## src/rtl/hz_pkg.sv

```systemverilog
// Shared definitions for the hazard scoreboard: default geometry, the
// forwarding-select encoding for "no forward" and the per-slot record.
package hz_pkg;

    localparam int HZ_NREGS   = 32;
    localparam int HZ_RAW     = 5;
    localparam int HZ_DEPTH   = 3;
    localparam int HZ_LW      = 2;
    localparam int HZ_FLUSH_N = 1;
    localparam int HZ_CW      = 16;

    // Forwarding select value meaning "take the operand from the regfile".
    localparam logic [HZ_LW-1:0] FWD_REGFILE = {HZ_LW{1'b0}};

    // One in-flight writer: whether it is tracked, its destination and
    // how many stages after EX its result becomes available.
    typedef struct packed {
        logic              valid;
        logic [HZ_RAW-1:0] rd;
        logic [HZ_LW-1:0]  lat;
    } slot_t;

endpackage

```

## src/rtl/hz_src_match.sv

```systemverilog
// Priority search of the forwardable scoreboard slots for one source
// register. The youngest (lowest index) matching writer wins. Register 0
// never matches. A hazard exists when the winning writer's result is not
// yet available by the time the consumer reaches EX.
module hz_src_match #(
    parameter int DEPTH = 3,
    parameter int RAW   = 5,
    parameter int LW    = 2
) (
    input  logic [RAW-1:0]            src,
    input  logic                      srcUsed,
    input  logic [DEPTH-2:0]          slotValid,
    input  logic [(DEPTH-1)*RAW-1:0]  slotRd,
    input  logic [(DEPTH-1)*LW-1:0]   slotLat,
    output logic                      hit,
    output logic [LW-1:0]             idx,
    output logic                      hazard
);

    logic [DEPTH-2:0] matchVec_s;
    logic [LW-1:0]    latSel_s;

    // Per-slot compare, then walk from oldest to youngest so the youngest match overrides.
    always_comb begin
        matchVec_s = {(DEPTH-1){1'b0}};
        idx        = {LW{1'b0}};
        latSel_s   = {LW{1'b0}};
        for (int i = 0; i < DEPTH - 1; i++) begin
            matchVec_s[i] = slotValid[i]
                            && (slotRd[i*RAW +: RAW] == src)
                            && (src != {RAW{1'b0}});
        end
        for (int i = DEPTH - 2; i >= 0; i--) begin
            idx      = matchVec_s[i] ? LW'(i) : idx;
            latSel_s = matchVec_s[i] ? slotLat[i*LW +: LW] : latSel_s;
        end
        hit    = |matchVec_s;
        hazard = srcUsed && hit && (idx < latSel_s);
    end

endmodule

```

## src/rtl/hazard_scoreboard.sv

```systemverilog
// Load-use hazard detection and EX forwarding control. In-flight writers
// ride a shift register from EX (slot 0) to WB (slot DEPTH-1); ID compares
// its sources against the forwardable slots to decide whether to stall and
// which slot EX should forward from on the following cycle.
module hazard_scoreboard
    import hz_pkg::*;
#(
    parameter int NREGS   = HZ_NREGS,
    parameter int RAW     = $clog2(NREGS),
    parameter int DEPTH   = HZ_DEPTH,
    parameter int LW      = $clog2(DEPTH),
    parameter int FLUSH_N = HZ_FLUSH_N,
    parameter int CW      = HZ_CW
) (
    input  logic           clock,
    input  logic           reset,
    input  logic           id_valid,
    input  logic [RAW-1:0] id_rs,
    input  logic [RAW-1:0] id_rt,
    input  logic           id_use_rs,
    input  logic           id_use_rt,
    input  logic           id_wr,
    input  logic [RAW-1:0] id_rd,
    input  logic [LW-1:0]  id_lat,
    input  logic           flush,
    output logic           pc_write,
    output logic           ifid_write,
    output logic           ctrl_bubble,
    output logic [LW-1:0]  ex_fwd_a,
    output logic [LW-1:0]  ex_fwd_b,
    output logic [CW-1:0]  stall_count
);

    localparam logic [LW-1:0] FWD_STEP  = {{(LW-1){1'b0}}, 1'b1};
    localparam logic [CW-1:0] CNT_STEP  = {{(CW-1){1'b0}}, 1'b1};
    localparam logic [CW-1:0] CNT_MAX   = {CW{1'b1}};

    slot_t                   slots_r     [DEPTH];
    slot_t                   slotsNext_s [DEPTH];
    logic [DEPTH-2:0]        srchValid_s;
    logic [(DEPTH-1)*RAW-1:0] srchRd_s;
    logic [(DEPTH-1)*LW-1:0]  srchLat_s;

    logic          hitA_s, hitB_s;
    logic          hazA_s, hazB_s;
    logic [LW-1:0] idxA_s, idxB_s;
    logic          stall_s;
    logic          issue_s;
    logic [LW-1:0] fwdA_r, fwdB_r;
    logic [LW-1:0] fwdANext_s, fwdBNext_s;
    logic [CW-1:0] stallCount_r;

    // Flatten the forwardable slots (all but WB) for the source searches.
    always_comb begin
        srchValid_s = {(DEPTH-1){1'b0}};
        srchRd_s    = {((DEPTH-1)*RAW){1'b0}};
        srchLat_s   = {((DEPTH-1)*LW){1'b0}};
        for (int j = 0; j < DEPTH - 1; j++) begin
            srchValid_s[j]             = slots_r[j].valid;
            srchRd_s[j*RAW +: RAW]     = slots_r[j].rd;
            srchLat_s[j*LW +: LW]      = slots_r[j].lat;
        end
    end

    hz_src_match #(.DEPTH(DEPTH), .RAW(RAW), .LW(LW)) matchA (
        .src       (id_rs),
        .srcUsed   (id_use_rs),
        .slotValid (srchValid_s),
        .slotRd    (srchRd_s),
        .slotLat   (srchLat_s),
        .hit       (hitA_s),
        .idx       (idxA_s),
        .hazard    (hazA_s)
    );

    hz_src_match #(.DEPTH(DEPTH), .RAW(RAW), .LW(LW)) matchB (
        .src       (id_rt),
        .srcUsed   (id_use_rt),
        .slotValid (srchValid_s),
        .slotRd    (srchRd_s),
        .slotLat   (srchLat_s),
        .hit       (hitB_s),
        .idx       (idxB_s),
        .hazard    (hazB_s)
    );

    // Stall/issue decision; a flush overrides any stall and blocks issue.
    always_comb begin
        stall_s     = id_valid && (hazA_s || hazB_s) && !flush;
        issue_s     = id_valid && !stall_s && !flush;
        pc_write    = !stall_s;
        ifid_write  = !stall_s;
        ctrl_bubble = stall_s;
    end

    // Next scoreboard contents: issue or bubble into EX, shift the rest, kill flushed slots.
    always_comb begin
        for (int j = 0; j < DEPTH; j++) begin
            slotsNext_s[j].valid = 1'b0;
            slotsNext_s[j].rd    = {RAW{1'b0}};
            slotsNext_s[j].lat   = {LW{1'b0}};
        end
        if (issue_s && id_wr && (id_rd != {RAW{1'b0}})) begin
            slotsNext_s[0].valid = 1'b1;
            slotsNext_s[0].rd    = id_rd;
            slotsNext_s[0].lat   = id_lat;
        end else begin
            slotsNext_s[0].valid = 1'b0;
        end
        for (int j = 1; j < DEPTH; j++) begin
            slotsNext_s[j].rd    = slots_r[j-1].rd;
            slotsNext_s[j].lat   = slots_r[j-1].lat;
            slotsNext_s[j].valid = slots_r[j-1].valid
                                   && !(flush && ((j - 1) < FLUSH_N));
        end
    end

    // Forwarding selects for the instruction entering EX; zero unless it actually issues.
    always_comb begin
        fwdANext_s = (issue_s && id_use_rs && hitA_s) ? (idxA_s + FWD_STEP) : FWD_REGFILE;
        fwdBNext_s = (issue_s && id_use_rt && hitB_s) ? (idxB_s + FWD_STEP) : FWD_REGFILE;
    end

    // State update: scoreboard shift, forwarding registers and saturating stall counter.
    always_ff @(posedge clock) begin
        if (reset) begin
            for (int j = 0; j < DEPTH; j++) begin
                slots_r[j].valid <= 1'b0;
                slots_r[j].rd    <= {RAW{1'b0}};
                slots_r[j].lat   <= {LW{1'b0}};
            end
            fwdA_r       <= FWD_REGFILE;
            fwdB_r       <= FWD_REGFILE;
            stallCount_r <= {CW{1'b0}};
        end else begin
            for (int j = 0; j < DEPTH; j++) begin
                slots_r[j] <= slotsNext_s[j];
            end
            fwdA_r <= fwdANext_s;
            fwdB_r <= fwdBNext_s;
            if (stall_s && (stallCount_r != CNT_MAX)) begin
                stallCount_r <= stallCount_r + CNT_STEP;
            end else begin
                stallCount_r <= stallCount_r;
            end
        end
    end

    assign ex_fwd_a    = fwdA_r;
    assign ex_fwd_b    = fwdB_r;
    assign stall_count = stallCount_r;

endmodule

```

## config.mk

```make
export PLATFORM = asap7
export DESIGN_NAME = hazard_scoreboard
export DESIGN_NICKNAME = d
export VERILOG_FILES = /design/src/rtl/hz_pkg.sv /design/src/rtl/hz_src_match.sv /design/src/rtl/hazard_scoreboard.sv
export SDC_FILE = /design/constraint.sdc
export NUM_CORES = 1
export LEC_CHECK = 0
export ABC_CLOCK_PERIOD_IN_PS = 420
export BUFFER_PORTS_ARGS = -buffer_cell BUFx2_ASAP7_75t_R
export CAP_MARGIN = 20
export CORE_MARGIN = 0.5
export CORE_UTILIZATION = 58
export CORNER = BC
export CTS_CLUSTER_SIZE = 28
export DETAILED_ROUTE_END_ITERATION = 7
export GPL_ROUTABILITY_DRIVEN = 0
export PLACE_DENSITY = 0.93
export SETUP_SLACK_MARGIN = 15.0
export SLEW_MARGIN = 10
export SYNTH_ARGS = -nofsm -noshare
export SYNTH_HDL_FRONTEND = slang
export SYNTH_SLANG_ARGS = --single-unit
export TNS_END_PERCENT = 1
```

## constraint.sdc

```tcl
# times in ps, capacitances in fF
create_clock -name clock -period 420 [get_ports clock]
set_input_delay 84 -clock clock [delete_from_list [all_inputs] [get_ports clock]]
set_output_delay 84 -clock clock [all_outputs]
set_load 1 [all_outputs]
```

==> flow_summary.ini, run 1 <==
[clock_network]
postCtsSetupBuffers = 0
cts_tree = done
hold_buffers = 0
worstSkewPairLatency_ps = 40
cts.clk_slew.worst_paths_ps = 29
cts_buffer_depth = 2
clockRootBuffer = BUFx2
numCtsBuffers = 5
htreeDepth = 2
cts_num_sinks = 35
post_cts_resized = 0

[timing]
final-hold-violation-count = 0
period_minus_slack_ps = 340
final-setup-viol-count = 0
finalCritPeriodShare = 0.810
relSlewSlack = 0.786
grt_setup_unrepaired = no
finalSetupTns_ps = 0
skew_ps = 3.61
slew_viol_final = 0
finalWorstSetupSlack_ps = 79.9
tightestPinTransition_ps = 68.4
fmax_mhz = 2940
holdWs_ps = 39.1

[pwr]
power.density_nw_per_um2 = 8740
clkPwrFrac = 0.475
power.share.combinational = 0.069
power_frac_seq = 0.456
p_sw_frac = 0.215
internal_power_uw = 218
ir_worst_vdd_v = 0.00232
leakagePower_nw = 20.7
power.switching_uw = 59.8

[synthesis]
synth_top_cells_by_area = DFFHQNx1, XOR2x2, INVx1
synth_area_um2 = 26.2
yosysWarnings = 1
synthCells = 196
async_flop_share = 0
yosys-top-cells-count = DFFHQNx1, INVx1, AND3x1
avgSynthCellArea_um2 = 0.134
synth_nets = 220
synth_top_area_frac = 0.389
yosysTopAreaCell = DFFHQNx1
synth_flop_cell = DFFHQNx1
yosysSeqAreaShare = 0.389
ys_seq_elements = 35
synth_most_common_cell = DFFHQNx1
synth_cell_types = 35

[critical_path]
start_kind = input pin
cp.required_ps = 336
critPathMaxFanout = 4
r2r_cells = 8
criticalPathCategory = in2out
crit_top_cell = NAND2x1
crit_chain = BUFx2 > XOR2x2 > AND5x1 > AND3x1 > AO31x2 > NAND2x1 > NAND2x1 > NAND2x1 > INVx1 > BUFx2
worstPathArrival_ps = 256
cpPeakStageDelay_ps = 35
end_kind = output pin
cpMaxStageDelayCell = AND5x1

[status]
status = finished clean

[route]
num_vias = 1862
ant_nets = 0
routed_wl_um = 446
drc = 0
avgRoutedWirePerCell_um = 1.53
drt-pass1-iter-count = 2
first_iter_violations = 16
vias_per_cell = 6.38

[final_layout]
nFillCells = 211
antenna_cells = 0
drive_gt1_frac = 0.455
regArea_um2 = 10.2
fin_nets = 267
final_util = 0.738
multi_input_area_um2 = 14.2
area_delta_synth_final_pct = 21.1

[floorplan]
die_x_um = 7.72
rows = 24
ioPinCount = 47
initial_core_util = 0.609
fp.coreArea_um2 = 43.0
die_area_um2 = 59.7
die_y_um = 7.72

[grt]
grt_max_degree = 23
grt_pass1_vias = 1845
grt_first_pass_wirelength_um = 742
grt_overflow = 0
track_usage = 0.100

[run]
maxCapViolations = 0

[placed_design]
port_buffers = 46
dp_hpwl_um = 350
pre_cts_slack_ps = 81.8

[min_path]
min_path_type = reg2reg
holdPathStages = 2
[final timing paths]
kind	end	from	slack [ps]
worst max-delay path	ctrl_bubble	id_rt[2]	80
worst min-delay path	slots_r[0][15]$_SDFF_PP0_	slots_r[0][7]$_SDFF_PP0_	39
worst max register to register	stall_count[12]$_SDFFE_PP0P_	stall_count[1]$_SDFFE_PP0P_	114
worst min register to register	slots_r[0][15]$_SDFF_PP0_	slots_r[0][7]$_SDFF_PP0_	39
[power by group through the flow]
stage	sequential, mW	clock (mW)	combinational, mW
3_3_place_gp	0.132	0	0.0187
6_report	0.127	0.132	0.0190
3_5_place_dp	0.132	0	0.0189
2_1_floorplan	0.132	0	0.0110
4_1_cts	0.127	0.132	0.0189
5_1_grt	0.127	0.136	0.0197
[cell families (layout without fill, tap and decap cells)]
group           count (synthesis)  in the layout  synth area share
compound gates                 33             33             0.155
xor+xnor                       15             15            0.0928
buf+inv                        35             83            0.0706
flops                          35             35             0.389
simple gates                   78             78             0.293
[cell usage in the layout, fill, tap and decap left out, drive strengths merged, types with 2 or more instances in the layout]
master / count
AOI21: 3
OA21: 6
INV: 30
AND3: 17
OR3: 9
AO31: 2
AND4: 5
NOR2: 9
OAI21: 9
AND5: 4
BUF: 53
AO21: 2
AND2: 9
OR2: 6
DFFHQN: 35
NAND2: 9
OA211: 8
OR5: 6
XOR2: 12
XNOR2: 3
OR4: 3
[metal layers]
metal / global-route usage / vias up / routed length, um
M7: 0 / - / 0
M1: - / 765 / -
M4: 0.0321 / 27 / 41
M6: 0 / 0 / 0
M5: 0.0352 / 0 / 19
M3: 0.189 / 117 / 209
M2: 0.233 / 953 / 175
[sequential cells by signal, indices dropped and copies added, names as in the netlist]
name	cells
slots_r	15
ex_fwd_b	2
ex_fwd_a	2
stall_count	16
[worst max-delay path, delay by kind of cell]
family / cells / cell delay (ps)
compound gates: 1 / 20
xor+xnor: 1 / 26
buf+inv: 3 / 36
simple gates: 5 / 89
[per-stage QoR]
step / area [um2] / std cells / total power, mW
after global routing: 31.8 / 292 / 0.283
after floorplan: 26.2 / 196 / 0.143
after CTS: 31.8 / 292 / 0.278
after global placement: 30.4 / 284 / 0.150
final: 31.8 / 292 / 0.278
after detailed placement: 30.4 / 284 / 0.151
[layout make-up]
| type | instances | share of cell area |
|---|---|---|
| multi-input combinational | 126 | 0.446 |
| sequential | 35 | 0.321 |
| timing repair buffer | 46 | 0.106 |
| tap | 48 | 0.0441 |
| inverter | 29 | 0.0399 |
| clock buffer | 7 | 0.0390 |
| clock inverter | 1 | 0.00367 |
(Power assumes the default switching activity.)
==> run 2: changes to the inputs <==
ABC_CLOCK_PERIOD_IN_PS = 324   (was 420)
CORE_UTILIZATION = 54   (was 58)
PLACE_DENSITY = 0.88   (was 0.93)
clock period = 324 ps   (was 420 ps; I/O delays follow)
==> run 2 against run 1 <==
Effect of this change:
- die area up 6.4%
- clock skew rose by 0.23 ps
- flip-flop and latch count unchanged
- hold slack worse by 6.1 ps
- cell count increased by 5.8%
- first-iteration DRC count increased by 94%
- largest power group is now sequential cells
==> flow_summary.ini, run 2 (synthesis gave the netlist of run 1 again) <==
[grt]
grt_first_pass_wirelength_um = 755
track_usage = 0.0997
grt_overflow = 0
grt_max_degree = 23
grt_pass1_vias = 1821

[clock_network]
clockRootBuffer = BUFx2
cts_tree = done
cts_buffer_depth = 2
worstSkewPairLatency_ps = 40
cts_num_sinks = 35
htreeDepth = 2
numCtsBuffers = 5
cts.clk_slew.worst_paths_ps = 28

[pwr]
ir_worst_vdd_v = 0.00216
power.share.combinational = 0.091
power.switching_uw = 76.0
leakagePower_nw = 22.5
p_sw_frac = 0.253
internal_power_uw = 224
clkPwrFrac = 0.362
power.density_nw_per_um2 = 9070
power_frac_seq = 0.547

[route]
first_iter_violations = 31
num_vias = 1953
drc = 0
ant_nets = 0
routed_wl_um = 475
avgRoutedWirePerCell_um = 1.54
vias_per_cell = 6.32
drt-pass1-iter-count = 2

[critical_path]
cpMaxStageDelayCell = DFFHQNx1
end_kind = output pin
critPathMaxFanout = 3
start_kind = register
crit_top_cell = NAND2x1
crit_chain = XOR2x2 > AND5x2 > AND3x1 > AO31x2 > NAND2x2 > NAND2x1 > NAND2x1 > INVx1 > BUFx3
worstPathArrival_ps = 240
criticalPathCategory = reg2out
cpPeakStageDelay_ps = 49
cp.required_ps = 259

[final_layout]
largest_register_ff_count = 16
fin_nets = 282
antenna_cells = 0
final_common_cell = BUFx2
final_util = 0.708
drive_gt1_frac = 0.502
fin_cells = 309
area_delta_synth_final_pct = 25.9
final_cell_mix = BUFx2, DFFHQNx1, INVx1, BUFx3, AND3x1
finalInstanceArea_um2 = 33.0

[floorplan]
rows = 25
die_y_um = 7.97
die_area_um2 = 63.5
initial_core_util = 0.562
fp.coreArea_um2 = 46.7
die_x_um = 7.97
ioPinCount = 47

[placed_design]
dp_cells = 291
dpl_cell_area_um2 = 30.9
port_buffers = 46
dp_hpwl_um = 355

[timing]
final-hold-violation-count = 0
final-setup-viol-count = 0
grt_setup_unrepaired = yes
tightestPinTransition_ps = 68.1
finalSetupTns_ps = 0
fmax_mhz = 3280
skew_ps = 3.84
slew_viol_final = 0
finalCritPeriodShare = 0.942
relSlewSlack = 0.787
period_minus_slack_ps = 305

[min_path]
min_path_type = in2reg

[run]
maxCapViolations = 0

[status]
status = finished clean
==> run 2: changes by cell type in the layout (fill, tap and decap cells not counted), sizes merged <==
cell / previous run / this run
BUF: 53 / 67
INV: 30 / 31
==> run 2: per-stage QoR <==
stage	hold slack [ps]	setup slack (ps)	total power, mW
after detailed placement	38.1	23.8	0.196
after CTS	32.7	16.5	0.299
after global routing	31.2	10.4	0.305
after floorplan	35.7	48.0	0.185
final	33.1	18.8	0.300
after global placement	38.0	25.7	0.195
==> run 2: what timing repair did <==
item,in CTS,in global routing
pin swaps,2,12
setup endpoints to repair,3,3
hold buffers,0,0
gates resized for setup,3,2
setup buffers,6,4
==> run 2: final timing paths <==
path / to / slack, ps / cells after the start / from
worst max-delay path: ctrl_bubble / 19 / 9 / slots_r[0][2]$_SDFF_PP0_
worst min-delay path: slots_r[0][6]$_SDFF_PP0_ / 33 / 2 / id_rd[4]
worst max register to register: stall_count[12]$_SDFFE_PP0P_ / 37 / 8 / stall_count[4]$_SDFFE_PP0P_
worst min register to register: stall_count[15]$_SDFFE_PP0P_ / 39 / 1 / stall_count[15]$_SDFFE_PP0P_
==> run 2: area by class of cell <==
cell class,count,area [um2]
flip-flops and latches,35,10.2
clock inverters,2,0.175
inverters,29,1.27
multi-input cells,126,14.6
fillers,228,13.6
repair buffers,61,4.68
clock buffers,6,0.598
well taps,50,1.46
==> run 2: critical path, delay by kind of cell, from the launching register on <==
kind | cells | cell delay (ps)
xor+xnor | 1 | 30
flops | 1 | 49
simple gates | 5 | 80
buf+inv | 2 | 19
compound gates | 1 | 22
==> run 2: per-layer routing <==
metal  wire, um  track usage  vias up
M1            -            -      793
M2          181        0.231     1005
M3          221        0.180      126
M4           52       0.0373       29
M5           20       0.0419        0
M6            0            0        0
M7            0            0        -
==> run 2: power by group through the flow <==
stage	combinational [mW]	sequential, mW	clock [mW]
after CTS	0.0264	0.164	0.109
after global routing	0.0281	0.164	0.113
after detailed placement	0.0249	0.171	0
after floorplan	0.0142	0.171	0
final	0.0272	0.164	0.109
after global placement	0.0246	0.171	0
==> run 3: changes to the inputs <==
CORE_UTILIZATION = 55   (was 54)
SYNTH_HIERARCHICAL = 1   (was not set)
SYNTH_MINIMUM_KEEP_SIZE = 0   (was not set)
==> run 3 against run 2 <==
Effect of this change:
- synthesized area increased by 6.6%
- clock power increased by 16%
- routed wire length decreased by 1.9%
- core utilization decreased by 1.8 points
- register-to-register slack about the same
- sequential power about the same
- hold slack improved by 0.68 ps
- cell count increased by 6.5%
- non-clock buffer count decreased by 2
- largest power group unchanged
==> flow_summary.ini, run 3 <==
[status]
status = finished clean

[synthesis]
yosysWarnings = 34
synthCells = 221
synth_nets = 245
avgSynthCellArea_um2 = 0.127
synth_area_um2 = 28.0

[floorplan]
initial_core_util = 0.563
die_area_um2 = 66.1
die_x_um = 8.13
rows = 26
ioPinCount = 47
fp.coreArea_um2 = 49.7
die_y_um = 8.13

[timing]
final-setup-viol-count = 0
final-hold-violation-count = 0
slew_viol_final = 0
skew_ps = 3.47
fmax_mhz = 3250
relSlewSlack = 0.768
tightestPinTransition_ps = 74.2
finalCritPeriodShare = 0.951
period_minus_slack_ps = 308
finalSetupTns_ps = 0
finalWorstSetupSlack_ps = 15.9
grt_setup_unrepaired = yes

[final_layout]
area_delta_synth_final_pct = 22.4
fin_nets = 300
nFillCells = 244
drive_gt1_frac = 0.451
final_cell_mix = BUFx2, DFFHQNx1, INVx1, XNOR2x2, BUFx3
largest_register_ff_count = 16
final_common_cell = BUFx2
antenna_cells = 0
multi_input_area_um2 = 15.0
regArea_um2 = 10.2

[grt]
grt_pass1_vias = 2021
grt_max_degree = 14
grt_first_pass_wirelength_um = 805
grt_overflow = 0
track_usage = 0.0948

[clock_network]
cts_buffer_depth = 2
numCtsBuffers = 5
cts.clk_slew.worst_paths_ps = 25
cts_num_sinks = 35
cts_tree = done
htreeDepth = 2
clockRootBuffer = BUFx2
worstSkewPairLatency_ps = 39

[placed_design]
port_buffers = 46
dp_hpwl_um = 362
pre_cts_slack_ps = 14.3

[critical_path]
critPathMaxFanout = 3
end_kind = output pin
r2r_slack_ps = 38
worstPathArrival_ps = 243
criticalPathCategory = reg2out
cp.required_ps = 259
start_kind = register

[route]
wl_m2_um = 159
drc = 0
drt-pass1-iter-count = 3
avgRoutedWirePerCell_um = 1.42
vias_per_cell = 6.31
ant_nets = 0
m3WireLength_um = 237
route.m4.wl_um = 49
routed_wl_um = 466
num_vias = 2076
first_iter_violations = 57

[pwr]
ir_worst_vdd_v = 0.00314
leakagePower_nw = 22.6
power.density_nw_per_um2 = 9330

[run]
maxCapViolations = 0

[min_path]
min_path_type = in2reg
[run 3: where the power goes]
group	switching, mW	internal [mW]	total [mW]
Sequential	0.000579	0.163	0.163
Combinational	0.0128	0.0175	0.0303
Clock	0.0604	0.0653	0.126
Total	0.0738	0.246	0.319
[run 3: what timing repair did]
| item | 4_1_cts | 5_1_grt |
|---|---|---|
| endpoints found under the setup margin | 3 | 3 |
| hold endpoints to repair | 0 | 0 |
| hold buffers | 0 | 0 |
| resized for setup | 9 | 3 |
| pin swaps | 7 | 7 |
| setup buffers | 8 | 0 |
[run 3: through the flow]
step	hold WS (ps)	std cells	cell area (um2)	power, mW	util
finish	33.7	329	34.2	0.319	0.689
global route	30.6	329	34.2	0.327	0.689
CTS	32.5	329	34.1	0.321	0.686
detailed placement	36.8	313	32.3	0.199	0.651
global placement	36.7	313	32.3	0.199	0.651
floorplan	36.0	221	28.0	0.189	-
[run 3: area by class of cell]
class,instances,area share
sequential,35,0.298
inverter,42,0.0575
tap,52,0.0443
clock inverter,2,0.00426
tie,2,0.00256
clock buffer,6,0.0234
multi-input combinational,131,0.438
timing repair buffer,59,0.132
[run 3: path summary, 6_finish.rpt]
| check | startpoint | end | cells past startpoint |
|---|---|---|---|
| setup / recovery | slots_r[0][10]$_SDFF_PP0_ | pc_write | 10 |
| hold reg to reg | slots_r[0][1]$_SDFF_PP0_ | slots_r[0][9]$_SDFF_PP0_ | 1 |
| hold / removal | id_rd[3] | slots_r[0][5]$_SDFF_PP0_ | 2 |
| setup reg to reg | slots_r[0][10]$_SDFF_PP0_ | stall_count[13]$_SDFFE_PP0P_ | 12 |
[run 3: layer usage]
metal | share of wire | GRT usage | vias up
M4 | 0.11 | 0.0338 | 31
M3 | 0.51 | 0.193 | 135
M6 | 0 | 0 | 0
M1 | - | - | 841
M5 | 0.041 | 0.0407 | 0
M2 | 0.34 | 0.192 | 1069
M7 | 0 | 0 | -
[run 3: critical path, stage by stage, from the launching register on]
cell and delay [ps]:
DFFHQNx1 41, INVx2 10, XNOR2x2 21, AND4x1 21
AND2x2 17, AND4x1 21, OA21x2 17, OR2x2 17
AND3x4 21, INVx2 6, BUFx3 12
